`src/rtl/uart_wb_cmd_ctrl.sv`:
```
// UART byte-stream command sequencer driving Wishbone read/write bursts.
// Optional ack timeout is enabled by defining UART_WB_TIMEOUT_EN.
module uart_wb_cmd_ctrl #(
  parameter int unsigned TIMEOUT = 1024
) (
  input  logic        clk,
  input  logic        resetn,
  input  logic [7:0]  rx_data,
  input  logic        rx_valid,
  output logic [7:0]  tx_data,
  output logic        tx_valid,
  input  logic        tx_ready,
  output logic [31:0] wb_adr_o,
  output logic [31:0] wb_dat_o,
  input  logic [31:0] wb_dat_i,
  output logic        wb_we_o,
  output logic [3:0]  wb_sel_o,
  output logic        wb_cyc_o,
  output logic        wb_stb_o,
  input  logic        wb_ack_i,
  output logic        busy,
  output logic        err
);

  typedef enum logic [2:0] {
    S_IDLE, S_SIZE, S_ADDR, S_WDATA, S_WB_WR, S_WB_RD, S_TX
  } state_t;

  state_t      state_q, state_d;
  logic        is_wr_q, is_wr_d;
  logic [7:0]  cnt_q, cnt_d;
  logic [1:0]  bcnt_q, bcnt_d;
  logic [31:0] adr_q, adr_d;
  logic [31:0] data_q, data_d;
  logic        cyc_q, cyc_d;
  logic        txv_q, txv_d;
  logic        err_q, err_d;

  logic        bus_st;
  logic        bus_done;
  logic        tx_take;
  logic        tmo_hit;

`ifdef UART_WB_TIMEOUT_EN
  localparam logic [31:0] TMO_LAST = 32'(TIMEOUT - 1);
  logic [31:0] tmo_q, tmo_d;

  assign tmo_hit = (tmo_q == TMO_LAST);

  always_comb begin
    tmo_d = '0;
    if (bus_st && cyc_q && !bus_done) tmo_d = tmo_q + 32'd1;
  end

  always_ff @(posedge clk or negedge resetn) begin
    if (!resetn) tmo_q <= '0;
    else         tmo_q <= tmo_d;
  end
`else
  logic [31:0] unused_timeout;
  assign unused_timeout = 32'(TIMEOUT);
  assign tmo_hit = 1'b0;
`endif

  always_comb begin
    state_d  = state_q;
    is_wr_d  = is_wr_q;
    cnt_d    = cnt_q;
    bcnt_d   = bcnt_q;
    adr_d    = adr_q;
    data_d   = data_q;
    err_d    = 1'b0;
    bus_st   = (state_q == S_WB_WR) || (state_q == S_WB_RD);
    bus_done = bus_st && cyc_q && (wb_ack_i || tmo_hit);
    tx_take  = (state_q == S_TX) && txv_q && tx_ready;
    // Strobes follow the state one edge late, so cyc drops the edge after ack
    cyc_d    = bus_st;
    txv_d    = (state_q == S_TX) && !(tx_take && (bcnt_q == 2'd3));

    if (rx_valid && (bus_st || (state_q == S_TX))) err_d = 1'b1;
    if (bus_done && !wb_ack_i) err_d = 1'b1;

    case (state_q)
      S_IDLE: begin
        if (rx_valid && ((rx_data == 8'h01) || (rx_data == 8'h02))) begin
          is_wr_d = (rx_data == 8'h01);
          state_d = S_SIZE;
        end
      end
      S_SIZE: begin
        if (rx_valid) begin
          cnt_d   = rx_data;
          bcnt_d  = '0;
          state_d = S_ADDR;
        end
      end
      S_ADDR: begin
        if (rx_valid) begin
          adr_d  = {adr_q[23:0], rx_data};
          bcnt_d = bcnt_q + 2'd1;
          if (bcnt_q == 2'd3) begin
            if (cnt_q == 8'd0) state_d = S_IDLE;
            else if (is_wr_q)  state_d = S_WDATA;
            else               state_d = S_WB_RD;
          end
        end
      end
      S_WDATA: begin
        if (rx_valid) begin
          data_d = {data_q[23:0], rx_data};
          bcnt_d = bcnt_q + 2'd1;
          if (bcnt_q == 2'd3) state_d = S_WB_WR;
        end
      end
      S_WB_WR: begin
        if (bus_done) begin
          adr_d   = adr_q + 32'd4;
          cnt_d   = cnt_q - 8'd1;
          bcnt_d  = '0;
          state_d = (cnt_q == 8'd1) ? S_IDLE : S_WDATA;
        end
      end
      S_WB_RD: begin
        if (bus_done) begin
          adr_d   = adr_q + 32'd4;
          cnt_d   = cnt_q - 8'd1;
          bcnt_d  = '0;
          data_d  = wb_ack_i ? wb_dat_i : 32'hDEAD_BEEF;
          state_d = S_TX;
        end
      end
      S_TX: begin
        if (tx_take) begin
          data_d = {data_q[23:0], 8'h00};
          bcnt_d = bcnt_q + 2'd1;
          if (bcnt_q == 2'd3) state_d = (cnt_q == 8'd0) ? S_IDLE : S_WB_RD;
        end
      end
      default: state_d = S_IDLE;
    endcase
  end

  always_ff @(posedge clk or negedge resetn) begin
    if (!resetn) begin
      state_q <= S_IDLE;
      is_wr_q <= 1'b0;
      cnt_q   <= '0;
      bcnt_q  <= '0;
      adr_q   <= '0;
      data_q  <= '0;
      cyc_q   <= 1'b0;
      txv_q   <= 1'b0;
      err_q   <= 1'b0;
    end else begin
      state_q <= state_d;
      is_wr_q <= is_wr_d;
      cnt_q   <= cnt_d;
      bcnt_q  <= bcnt_d;
      adr_q   <= adr_d;
      data_q  <= data_d;
      cyc_q   <= cyc_d;
      txv_q   <= txv_d;
      err_q   <= err_d;
    end
  end

  assign tx_data  = data_q[31:24];
  assign tx_valid = txv_q;
  assign wb_adr_o = adr_q;
  assign wb_dat_o = data_q;
  assign wb_we_o  = cyc_q & is_wr_q;
  assign wb_sel_o = 4'hF;
  assign wb_cyc_o = cyc_q;
  assign wb_stb_o = cyc_q;
  assign busy     = (state_q != S_IDLE);
  assign err      = err_q;

endmodule

```
`config.mk`:
```
export PLATFORM = ihp-sg13g2
export DESIGN_NAME = uart_wb_cmd_ctrl
export DESIGN_NICKNAME = d
export VERILOG_FILES = /design/src/rtl/uart_wb_cmd_ctrl.sv
export SDC_FILE = /design/constraint.sdc
export NUM_CORES = 1
export LEC_CHECK = 0
export BUFFER_PORTS_ARGS = -buffer_cell sg13g2_buf_4
export CORE_ASPECT_RATIO = 0.6
export CORE_UTILIZATION = 55
export DETAILED_ROUTE_END_ITERATION = 10
export PLACE_DENSITY = 0.93
export SYNTH_ARGS = -nofsm -noshare
export SYNTH_HDL_FRONTEND = slang
export SYNTH_SLANG_ARGS = --single-unit
```
`constraint.sdc`:
```
create_clock -name clk -period 2 [get_ports clk]
set_clock_uncertainty 0.15 [all_clocks]
set_input_delay 0.5 -clock clk [delete_from_list [all_inputs] [get_ports clk]]
set_output_delay 0.5 -clock clk [all_outputs]
set_load 0.02 [all_outputs]
```
Word-level counts from Yosys, hierarchy flattened
Cells that the tools add are included.
Widths: inputs -> output; s select.
- bits in registers: 81
- latch bits: 0
- bits in writable memories: 0
- ROM bits: 0
- bits of input ports: 45
- output and inout bits: 82
- word-level logic and storage cells: 97
- memories kept: 0
- $add $sub $neg: 3
- $mul: 0
- div/mod/pow operators: 0
- magnitude comparators: 0
- eq/ne operators: 22
- shift-type cells: 0
- multiplexer cells: 33
- bitwise logic cells: 1
- reductions and logical operators: 29
- operators by type and width (cell ; count):
    $mux 32 ; 6
    $pmux 32 s3 ; 1
    $pmux 32 s2 ; 1
    $mux 3 ; 13
    $add 32x3->32 const B ; 1
    $pmux 3 s7 ; 1
    $ne 2x2->1 const B ; 9
    $eq 8x1->1 const B ; 2
    $mux 8 ; 2
    $pmux 8 s2 ; 1
    $mux 2 ; 5
    $reduce_and 10->1 ; 1
    $eq 3x3->1 const B ; 3
    $logic_and 1x1->1 ; 9
    $eq 8x2->1 const B ; 1
    $logic_not 8->1 ; 1
    $pmux 2 s4 ; 1
    $sub 8x1->8 const B ; 1
    $eq 3x2->1 const B ; 2
    $ne 2x1->1 const B ; 3
    $reduce_and 3->1 ; 2
    $reduce_bool 3->1 ; 2
    $reduce_and 5->1 ; 1
    $reduce_and 4->1 ; 1
    12 further kinds ; 18

Logic depth before layout (Yosys ltp)
Gate-level depths: netlist of the first run.
- depth after elaboration: 6
- gate-level depth with buffers: 9
- depth with buffers taken out: 5

Worst setup path after synthesis of the first run
No wires, ideal clock.
- path type: input port to flip-flop
- from: input port wb_ack_i
- to: register adr_q[25], in the netlist wb_adr_o[25]
- library setup time: 0.139 ns
- arrival time: 1.301 ns
- data required time: 1.711 ns
- setup slack: 0.411 ns
- stages on the path: 7
- path buffers: 2
- cells stage by stage: buf_1 nand3_1 a21o_1 buf_1 nor2_1 and4_1 a221oi_1
- cells in the longest elaborated chain, start to end: 3
- RTL lines (element ; line ; RTL):
    start: declaration ; 20 ; input logic wb_ack_i,
    $logic_and 1x1->1 ; 74 ; bus_done = bus_st && cyc_q && (wb_ack_i || tmo_hit);
    $ne 2x1->1 (no source line) ; -- ;
    $reduce_and 3->1 (no source line) ; -- ;
    end signal: assignment ; 159 ; adr_q <= adr_d;
    end: declaration ; 33 ; logic [31:0] adr_q, adr_d;
Every way passes these cells.
A chain may end at the register's enable or synchronous reset.

Final worst setup path of the first run
- from: register state_q[1]
- to: output port busy
- cells in the longest elaborated chain, start to end: 1
- RTL lines (element ; line ; RTL):
    start: declaration ; 29 ; state_t state_q, state_d;
    start signal: assignment ; 155 ; state_q <= state_d;
    $reduce_bool 3->1 ; 175 ; assign busy = (state_q != S_IDLE);
    end: declaration ; 21 ; output logic busy,
Every way passes these cells.

==> results of run 1 <==
[area by class of cell]
type,instances,area share [%]
clock inverter,15,0.698
multi-input combinational,438,37.0
timing repair buffer,206,20.7
clock buffer,17,6.40
tie,4,0.248
inverter,23,1.07
sequential,81,33.9
[cell families after synthesis]
group	count (synthesis)	share of synthesized area (%)
compound gates	186	20.9
xor+xnor	1	0.161
buf+inv	90	8.15
flops	81	43.9
mux	11	2.23
other cells	1	0.0803
simple gates	240	24.6
[worst max-delay path, stage by stage, from the launching register on]
cell      delay (ns)
dfrbpq_1        0.23
buf_1           0.17
nor3_1          0.23
inv_1           0.12
buf_4           0.11
[per-stage QoR]
step	worst slack [ns]	cells	cell area (µm²)
floorplan	0.411	613	9060
global placement	0.245	749	10900
detailed placement	0.150	749	10900
CTS	0.137	781	11700
global route	0.0648	784	11700
finish	0.195	784	11700
[metal layers]
layer / vias up / track usage (%)
Metal1: 2569 / -
Metal2: 2481 / 29.8
Metal5: - / 0.0791
Metal3: 330 / 18.2
Metal4: 12 / 0.352
[worst paths after layout]
| check | startpoint | end | slack, ns | cells past startpoint |
|---|---|---|---|---|
| max | state_q[1] | busy | 0.19 | 4 |
| min | wb_dat_o[31] | wb_dat_o[31] | 0.15 | 2 |
| max reg2reg | wb_adr_o[4] | wb_adr_o[31] | 0.21 | 6 |
| min reg2reg | wb_dat_o[31] | wb_dat_o[31] | 0.15 | 2 |
| max in group asynchronous | resetn | tx_valid | 0.95 | 3 |
| min in group asynchronous | resetn | wb_adr_o[10] | 0.29 | 1 |
[registers in the layout, indices dropped and copies added, names as in the netlist, 2 cells and up]
signal / cells
wb_adr_o: 32
wb_dat_o: 32
cnt_q: 8
state_q: 3
bcnt_q: 2
[repair_timing]
| action | CTS | global route |
|---|---|---|
| hold buffers | 0 | 0 |
| setup buffers | 0 | 3 |
| setup endpoints to repair | 0 | 1 |
[report_power, final]
group / total (mW) / internal [mW] / switching, mW
Clock: 1.78 / 1.22 / 0.558
Combinational: 3.06 / 1.34 / 1.73
Sequential: 3.57 / 3.09 / 0.476
[placed cells by master, fill, tap and decap left out, types with 9 or more instances in the layout]
cell      instances
a21o_1           22
a21oi_1          33
a221oi_1         13
a22oi_1          27
and2_1           10
buf_1            72
buf_16           16
buf_2            10
buf_4           123
dfrbpq_1         81
inv_1            38
mux2_1           10
nand2_1          59
nand3_1          30
nand3b_1         19
nand4_1          16
nor2_1           34
nor2b_1          13
nor3_1           18
nor4_1            9
o21ai_1          91
==> flow_summary.json, run 1 <==
{
  "grt_pass1_vias": 5139,
  "drv_cap": 0,
  "cts_resized": 0,
  "metal2_length_um": 11900,
  "yosys.area.top_type": "dfrbpq_1",
  "dr_wl_metal4_um": 1520,
  "setup-tns-final_ns": 0,
  "clock.fmax_mhz": 554,
  "fanout_violations": 1,
  "hold_ws_ns": 0.153,
  "synth_top_area_share_pct": 43.9,
  "cp.required_ns": 1.35,
  "drv_slew": 0,
  "grt_max_degree": 17,
  "synth_most_common_cell": "o21ai_1",
  "rsz0062_at_grt": "false",
  "wl_metal3_um": 10400,
  "final_hold_viol_count": 0,
  "worst_pin_slew_ns": 0.540,
  "final_nets": 816,
  "peakVddDrop_uv": 16300,
  "dr.max_layer_used": "Metal5",
  "gp_congestion": 0.530,
  "ys.flop_type": "dfrbpq_1",
  "avgViaCountPerCell": 6.88,
  "min_period_over_period_pct": 90.3,
  "clk_latency_ns": 0.30,
  "dieHeight_um": 134,
  "nWellTaps": 0,
  "relSlewSlack_pct": 78.5,
  "grt_pass1_wl_um": 36100,
  "syn2layout_area_growth_pct": 29.5,
  "grt-ovfl-total": 0,
  "yosys.cell_types.count": 34,
  "clock_path_buffers": 2,
  "syn_avg_cell_area_um2": 14.8,
  "drtAntennaViolNets": 0,
  "clkSinkCount": 81,
  "htree_levels": 4,
  "cts-root-buf": "buf_8",
  "synth_cells": 610,
  "cellLeakagePower_nw": 347,
  "end_kind": "output pin",
  "core_area_mm2": 0.0156,
  "synth_warnings": 1,
  "cts_buffers": 17,
  "post-route-min-period_ns": 1.81,
  "antennaDiodeCount": 0,
  "hold_class": "flip-flop to flip-flop",
  "cts_tree": "built",
  "first_iter_violations": 607,
  "yosysSeqAreaShare_pct": 43.9,
  "multi_input_area_mm2": 0.00433,
  "cp-start-kind": "flip-flop",
  "initial_core_util_pct": 57.9,
  "place_hpwl_um": 18900,
  "fill_cells": 653,
  "drt_pre_antenna_iters": 5,
  "num_vias": 5392,
  "synthTopCellsByCount": "o21ai_1, dfrbpq_1, nand2_1, buf_1, nor2_1",
  "cp.arrival_ns": 1.16,
  "final_util_pct": 75.0,
  "io_pins": 127,
  "yosys-top-cells-area": "dfrbpq_1, o21ai_1, nand2_1",
  "register_area_mm2": 0.00397,
  "violations": "fanout limit",
  "gr-usage-all-layers_pct": 11.8,
  "layout-drive-gt1-share_pct": 20.0,
  "clk_pin_slew_ns": 0.03,
  "pwr_density_cell_mw_per_mm2": 719,
  "syn-cell-area_mm2": 0.00904,
  "rows": 25,
  "routedWlPerCell_um": 30.5,
  "totalWireLength_um": 23900,
  "criticalPathCategory": "flip-flop to output pin",
  "ys_ff_latch": 81,
  "status": "finished, violations left",
  "antenna_found_initial": 0,
  "setup_violations": 0,
  "port-buffer-count": 122,
  "p_total_mw": 8.41,
  "crit_fanout": 8,
  "drcViolationCount": 0,
  "die_area_mm2": 0.0269,
  "die_x_um": 201
}
No activity file was read; power rests on OpenSTA's default activity.
==> run 2: changes to the inputs <==
--- a/config.mk
+++ b/config.mk
@@ -9,7 +9,7 @@
 export CORE_ASPECT_RATIO = 0.6
 export CORE_UTILIZATION = 55
 export DETAILED_ROUTE_END_ITERATION = 10
-export PLACE_DENSITY = 0.93
+export PLACE_DENSITY = 0.79
 export SYNTH_ARGS = -nofsm -noshare
 export SYNTH_HDL_FRONTEND = slang
 export SYNTH_SLANG_ARGS = --single-unit
==> run 2 against run 1 <==
Against the previous run:
- the run still ends with fanout limit unresolved
- clock power hardly changed
- global-route usage is 0.37 points lower
- final area hardly changed
- register-to-register slack worse by 0.09 ns
- combinational power hardly changed
- sequential power hardly changed
- via count is 3.8% lower
- flip-flop and latch count stayed put
- count of clock-buffer cells in the layout stayed put
- non-clock buffer count is 3 lower
- utilization hardly changed
- largest cell class unchanged
- largest power group unchanged
==> flow_summary.json, run 2 (same netlist as run 1, synthesis figures left out) <==
{
  "drv_slew": 0,
  "layout-drive-gt1-share_pct": 19.6,
  "gp_congestion": 0.529,
  "drcViolationCount": 0,
  "cpMaxStageDelayCell": "dfrbpq_1",
  "fill_cells": 698,
  "drt_pre_antenna_iters": 5,
  "holdBufCountCts": 0,
  "cp.arrival_ns": 1.87,
  "clock_path_buffers": 2,
  "cts_buffers": 17,
  "grt-ovfl-total": 0,
  "place_hpwl_um": 18500,
  "drtAntennaViolNets": 0,
  "slowest_delay_ns": 0.24,
  "worst_pin_slew_ns": 0.568,
  "peakVddDrop_uv": 7630,
  "fin_cells": 781,
  "first_iter_violations": 446,
  "totalWireLength_um": 23100,
  "final_nets": 813,
  "drv_cap": 0,
  "core_area_mm2": 0.0156,
  "cp_num_buf_inv": 2,
  "final_common_cell": "buf_4",
  "fanout_violations": 1,
  "end_kind": "flip-flop",
  "initial_core_util_pct": 57.9,
  "final_hold_viol_count": 0,
  "clk_latency_ns": 0.29,
  "cp.required_ns": 1.99,
  "dp_cells": 749,
  "die_x_um": 201,
  "setup-tns-final_ns": 0,
  "avgViaCountPerCell": 6.64,
  "post-route-min-period_ns": 1.88,
  "antennaDiodeCount": 0,
  "rsz0062_at_grt": "false",
  "crit_fanout": 6,
  "syn2layout_area_growth_pct": 29.5,
  "rows": 25,
  "die_area_mm2": 0.0269,
  "criticalPathCategory": "flip-flop to flip-flop",
  "min_period_over_period_pct": 94.0,
  "violations": "fanout limit",
  "status": "finished, violations left",
  "clkSinkCount": 81,
  "routedWlPerCell_um": 29.6,
  "grt_pass1_wl_um": 35500,
  "clk_pin_slew_ns": 0.03,
  "pwr_density_cell_mw_per_mm2": 716,
  "io_pins": 127,
  "dieHeight_um": 134,
  "num_vias": 5187,
  "cp-start-kind": "flip-flop",
  "setup_violations": 0,
  "grt_pass1_vias": 5309,
  "cts_setup_buffers": 0,
  "port-buffer-count": 122,
  "cp_cell_sequence": "and3_1 > nand4_1 > buf_1 > buf_1 > nor2_1 > nand4_1 > a221oi_1",
  "final_cell_mix": "buf_4, o21ai_1, dfrbpq_1",
  "cts_tree": "built",
  "nWellTaps": 0,
  "htree_levels": 4,
  "cts_resized": 0,
  "grt_max_degree": 17,
  "cellLeakagePower_nw": 333,
  "gr-usage-all-layers_pct": 11.4,
  "antenna_found_initial": 0,
  "hold_class": "flip-flop to flip-flop",
  "clock.fmax_mhz": 532,
  "cts-root-buf": "buf_8",
  "crit_family": "simple AND/OR/NAND/NOR gates",
  "relSlewSlack_pct": 77.3
}
==> run 2: where the power goes <==
group | switching [mW] | internal [mW]
sequential | 0.467 | 3.09
clock | 0.548 | 1.22
combinational | 1.70 | 1.35
==> run 2: worst min-delay path, delay by kind of cell (launching register included) <==
kind / cells / cell delay, ns
compound gates: 1 / 0.04
simple gates: 1 / 0.04
flops: 1 / 0.19
==> run 2: through the flow <==
stage          util [%]  setup WS (ns)  cell area, µm²  total power, mW  hold WS [ns]
2_1_floorplan         -          0.411            9060             5.24         0.130
3_3_place_gp       69.7          0.224           10900             6.48         0.142
3_5_place_dp       69.7          0.165           10900             6.58         0.142
4_1_cts            75.0         0.0787           11700             8.37         0.151
5_1_grt            75.0         0.0372           11700             8.78         0.165
6_report           75.0          0.121           11700             8.38         0.154
==> run 2: final cells by class <==
type | instances | area (µm²) | area share [%]
clock inverters | 15 | 81.6 | 0.697
tie cells | 4 | 29.0 | 0.248
inverters | 23 | 125 | 1.07
repair buffers | 203 | 2420 | 20.7
clock buffers | 17 | 749 | 6.40
multi-input cells | 438 | 4340 | 37.0
flip-flops and latches | 81 | 3970 | 33.9
==> run 2: worst paths after layout <==
| path | start | endpoint | slack, ns | depth (start not counted) |
|---|---|---|---|---|
| min in group asynchronous | resetn | wb_dat_o[14] | 0.28 | 1 |
| worst max register to register | wb_adr_o[4] | wb_adr_o[25] | 0.12 | 7 |
| max in group asynchronous | resetn | wb_adr_o[12] | 0.93 | 3 |
| worst min register to register | wb_dat_o[16] | wb_dat_o[16] | 0.15 | 2 |
| worst max-delay path | wb_adr_o[4] | wb_adr_o[25] | 0.12 | 7 |
| worst min-delay path | wb_dat_o[16] | wb_dat_o[16] | 0.15 | 2 |
==> run 2: metal layers <==
layer	wire [µm]	track usage (%)	part of all wire, %	vias to the layer above
Metal5	54	0	0.23	-
Metal4	769	0.0168	3.3	8
Metal3	11300	20.4	49	201
Metal2	11000	25.7	48	2418
Metal1	-	-	-	2560
==> run 3: changes to the inputs <==
--- a/config.mk
+++ b/config.mk
@@ -5,11 +5,13 @@
 export SDC_FILE = /design/constraint.sdc
 export NUM_CORES = 1
 export LEC_CHECK = 0
-export BUFFER_PORTS_ARGS = -buffer_cell sg13g2_buf_4
+export ABC_CLOCK_PERIOD_IN_PS = 2000
 export CORE_ASPECT_RATIO = 0.6
+export CORE_MARGIN = 17
 export CORE_UTILIZATION = 55
 export DETAILED_ROUTE_END_ITERATION = 10
-export PLACE_DENSITY = 0.79
+export DONT_BUFFER_PORTS = 1
+export PLACE_DENSITY = 0.7
 export SYNTH_ARGS = -nofsm -noshare
 export SYNTH_HDL_FRONTEND = slang
 export SYNTH_SLANG_ARGS = --single-unit
==> run 3 against run 2 <==
Against the previous run:
- the flow still finishes with violations (fanout limit)
- via count fell by 7.9%
- die area shrank 1.2%
- combinational power fell by 35%
- worst setup slack better by 0.034 ns
- clock power about the same
- critical path depth is 3 lower
- final area is 16% lower
- non-clock buffer count fell by 126
- critical path type is now flip-flop to output pin
- critical endpoint is now busy
- largest cell class unchanged
==> flow_summary.json, run 3 (same netlist as run 1, synthesis figures left out) <==
{
  "status": "finished, violations left",
  "violations": "fanout limit",
  "wl_metal3_um": 10700,
  "whs_path_depth": 1,
  "dp_cells": 623,
  "htree_levels": 4,
  "p_total_mw": 7.61,
  "reg2reg_depth": 5,
  "fill_cells": 833,
  "drv_slew": 0,
  "rsz0062_at_grt": "false",
  "cts-root-buf": "buf_8",
  "die_x_um": 200,
  "rows": 25,
  "crit_family": "buffers and inverters",
  "final_hold_viol_count": 0,
  "grt_max_degree": 82,
  "core_area_mm2": 0.0156,
  "final_common_cell": "o21ai_1",
  "cp_cell_sequence": "buf_1 > buf_1 > nor3_1 > inv_1",
  "crit_fanout": 8,
  "totalWireLength_um": 21500,
  "layout-drive-gt1-share_pct": 4.12,
  "cp.required_ns": 1.35,
  "min_period_over_period_pct": 92.3,
  "min-delay-start": "rx_data[1]",
  "relSlewSlack_pct": 79.0,
  "worst_pin_slew_ns": 0.527,
  "hold_end": "is_wr_q",
  "setup-tns-final_ns": 0,
  "cpMaxStageDelayCell": "nor3_1",
  "drtAntennaViolNets": 0,
  "avgViaCountPerCell": 7.29,
  "antennaDiodeCount": 0,
  "antenna_found_initial": 0,
  "holdBufCountCts": 0,
  "io_pins": 127,
  "initial_core_util_pct": 57.9,
  "fin_cells": 655,
  "rr_startpoint": "wb_adr_o[10]",
  "port-buffer-count": 0,
  "grt_pass1_wl_um": 32700,
  "criticalPathCategory": "flip-flop to output pin",
  "nWellTaps": 0,
  "gr-usage-all-layers_pct": 10.8,
  "dieHeight_um": 133,
  "routedWlPerCell_um": 32.8,
  "cts_setup_buffers": 0,
  "clkSinkCount": 81,
  "cts_buffers": 17,
  "syn2layout_area_growth_pct": 8.99,
  "gp_congestion": 0.499,
  "end_kind": "output pin",
  "die_area_mm2": 0.0266,
  "drcViolationCount": 0,
  "first_iter_violations": 290,
  "dr_wl_metal4_um": 804,
  "cts_tree": "built",
  "peakVddDrop_uv": 17400,
  "r2r_setup_slack_ns": 0.26,
  "grt_pass1_vias": 4724,
  "grt-ovfl-total": 0,
  "metal2_length_um": 9850,
  "cp_num_buf_inv": 3,
  "crit_top_cell": "buf_1",
  "r2r-end": "wb_adr_o[30]",
  "fanout_violations": 1,
  "clk_pin_slew_ns": 0.03,
  "final_nets": 687,
  "post-route-min-period_ns": 1.85,
  "final_cell_mix": "o21ai_1, dfrbpq_1, buf_1",
  "place_hpwl_um": 16600,
  "clock.fmax_mhz": 542,
  "cp.arrival_ns": 1.20,
  "hold_class": "input pin to flip-flop",
  "setup_violations": 0,
  "drt_pre_antenna_iters": 5,
  "clk_latency_ns": 0.29,
  "cellLeakagePower_nw": 409,
  "slowest_delay_ns": 0.22,
  "pwr_density_cell_mw_per_mm2": 772,
  "clock_path_buffers": 2,
  "drv_cap": 0,
  "cts_resized": 0,
  "cp-start-kind": "flip-flop",
  "num_vias": 4777
}
==> run 3: cell count changes in the layout (fill, tap and decap cells not counted), sizes merged <==
cell / previous run / this run
buf: 220 / 94
==> run 3: cell type report <==
cell class / instances / area, µm² / share of cell area, %
repair buffers: 77 / 572 / 5.80
tie cells: 4 / 29.0 / 0.295
flip-flops and latches: 81 / 3970 / 40.3
clock buffers: 17 / 749 / 7.60
inverters: 23 / 125 / 1.27
clock inverters: 15 / 81.6 / 0.829
multi-input cells: 438 / 4330 / 43.9
==> run 3: worst reg2reg max path: stages, from the launching register on <==
cell and delay [ns]:
dfrbpq_1 0.28, and4_1 0.29, nand4_1 0.22, nor4_2 0.33
nand3_1 0.14, a221oi_1 0.17
==> run 3: per-stage QoR <==
stage               hold WS [ns]  cell area, µm²  setup slack, ns  util (%)
global route               0.138            9850           0.0390      63.2
global placement           0.140            9020            0.348      57.8
floorplan                  0.130            9060            0.411         -
CTS                        0.135            9850            0.152      63.2
finish                     0.143            9850            0.154      63.2
detailed placement         0.159            9020            0.295      57.8
==> run 3: how the worst max path moves through the flow <==
stage              endpoint  cells past startpoint  slack (ns)        from
4_1_cts                busy                      4        0.15  state_q[1]
3_5_place_dp   wb_dat_o[23]                      9        0.29  state_q[0]
5_1_grt                busy                      4        0.04  state_q[1]
3_3_place_gp   wb_dat_o[26]                      8        0.35    tx_ready
2_1_floorplan  wb_adr_o[25]                      7        0.41    wb_ack_i
6_report               busy                      4        0.15  state_q[1]
==> run 3: routing by layer <==
metal   track usage [%]  part of all wire (%)  vias up
Metal1                -                     -     2314
Metal2             24.0                    46     2285
Metal5           0.0529                  0.35        -
Metal3             19.4                    50      168
Metal4            0.102                   3.7       10
==> run 3: report_power, final <==
group	switching, mW	internal [mW]	total, mW
combinational	1.24	0.758	1.99
sequential	0.738	3.09	3.83
clock	0.560	1.22	1.78
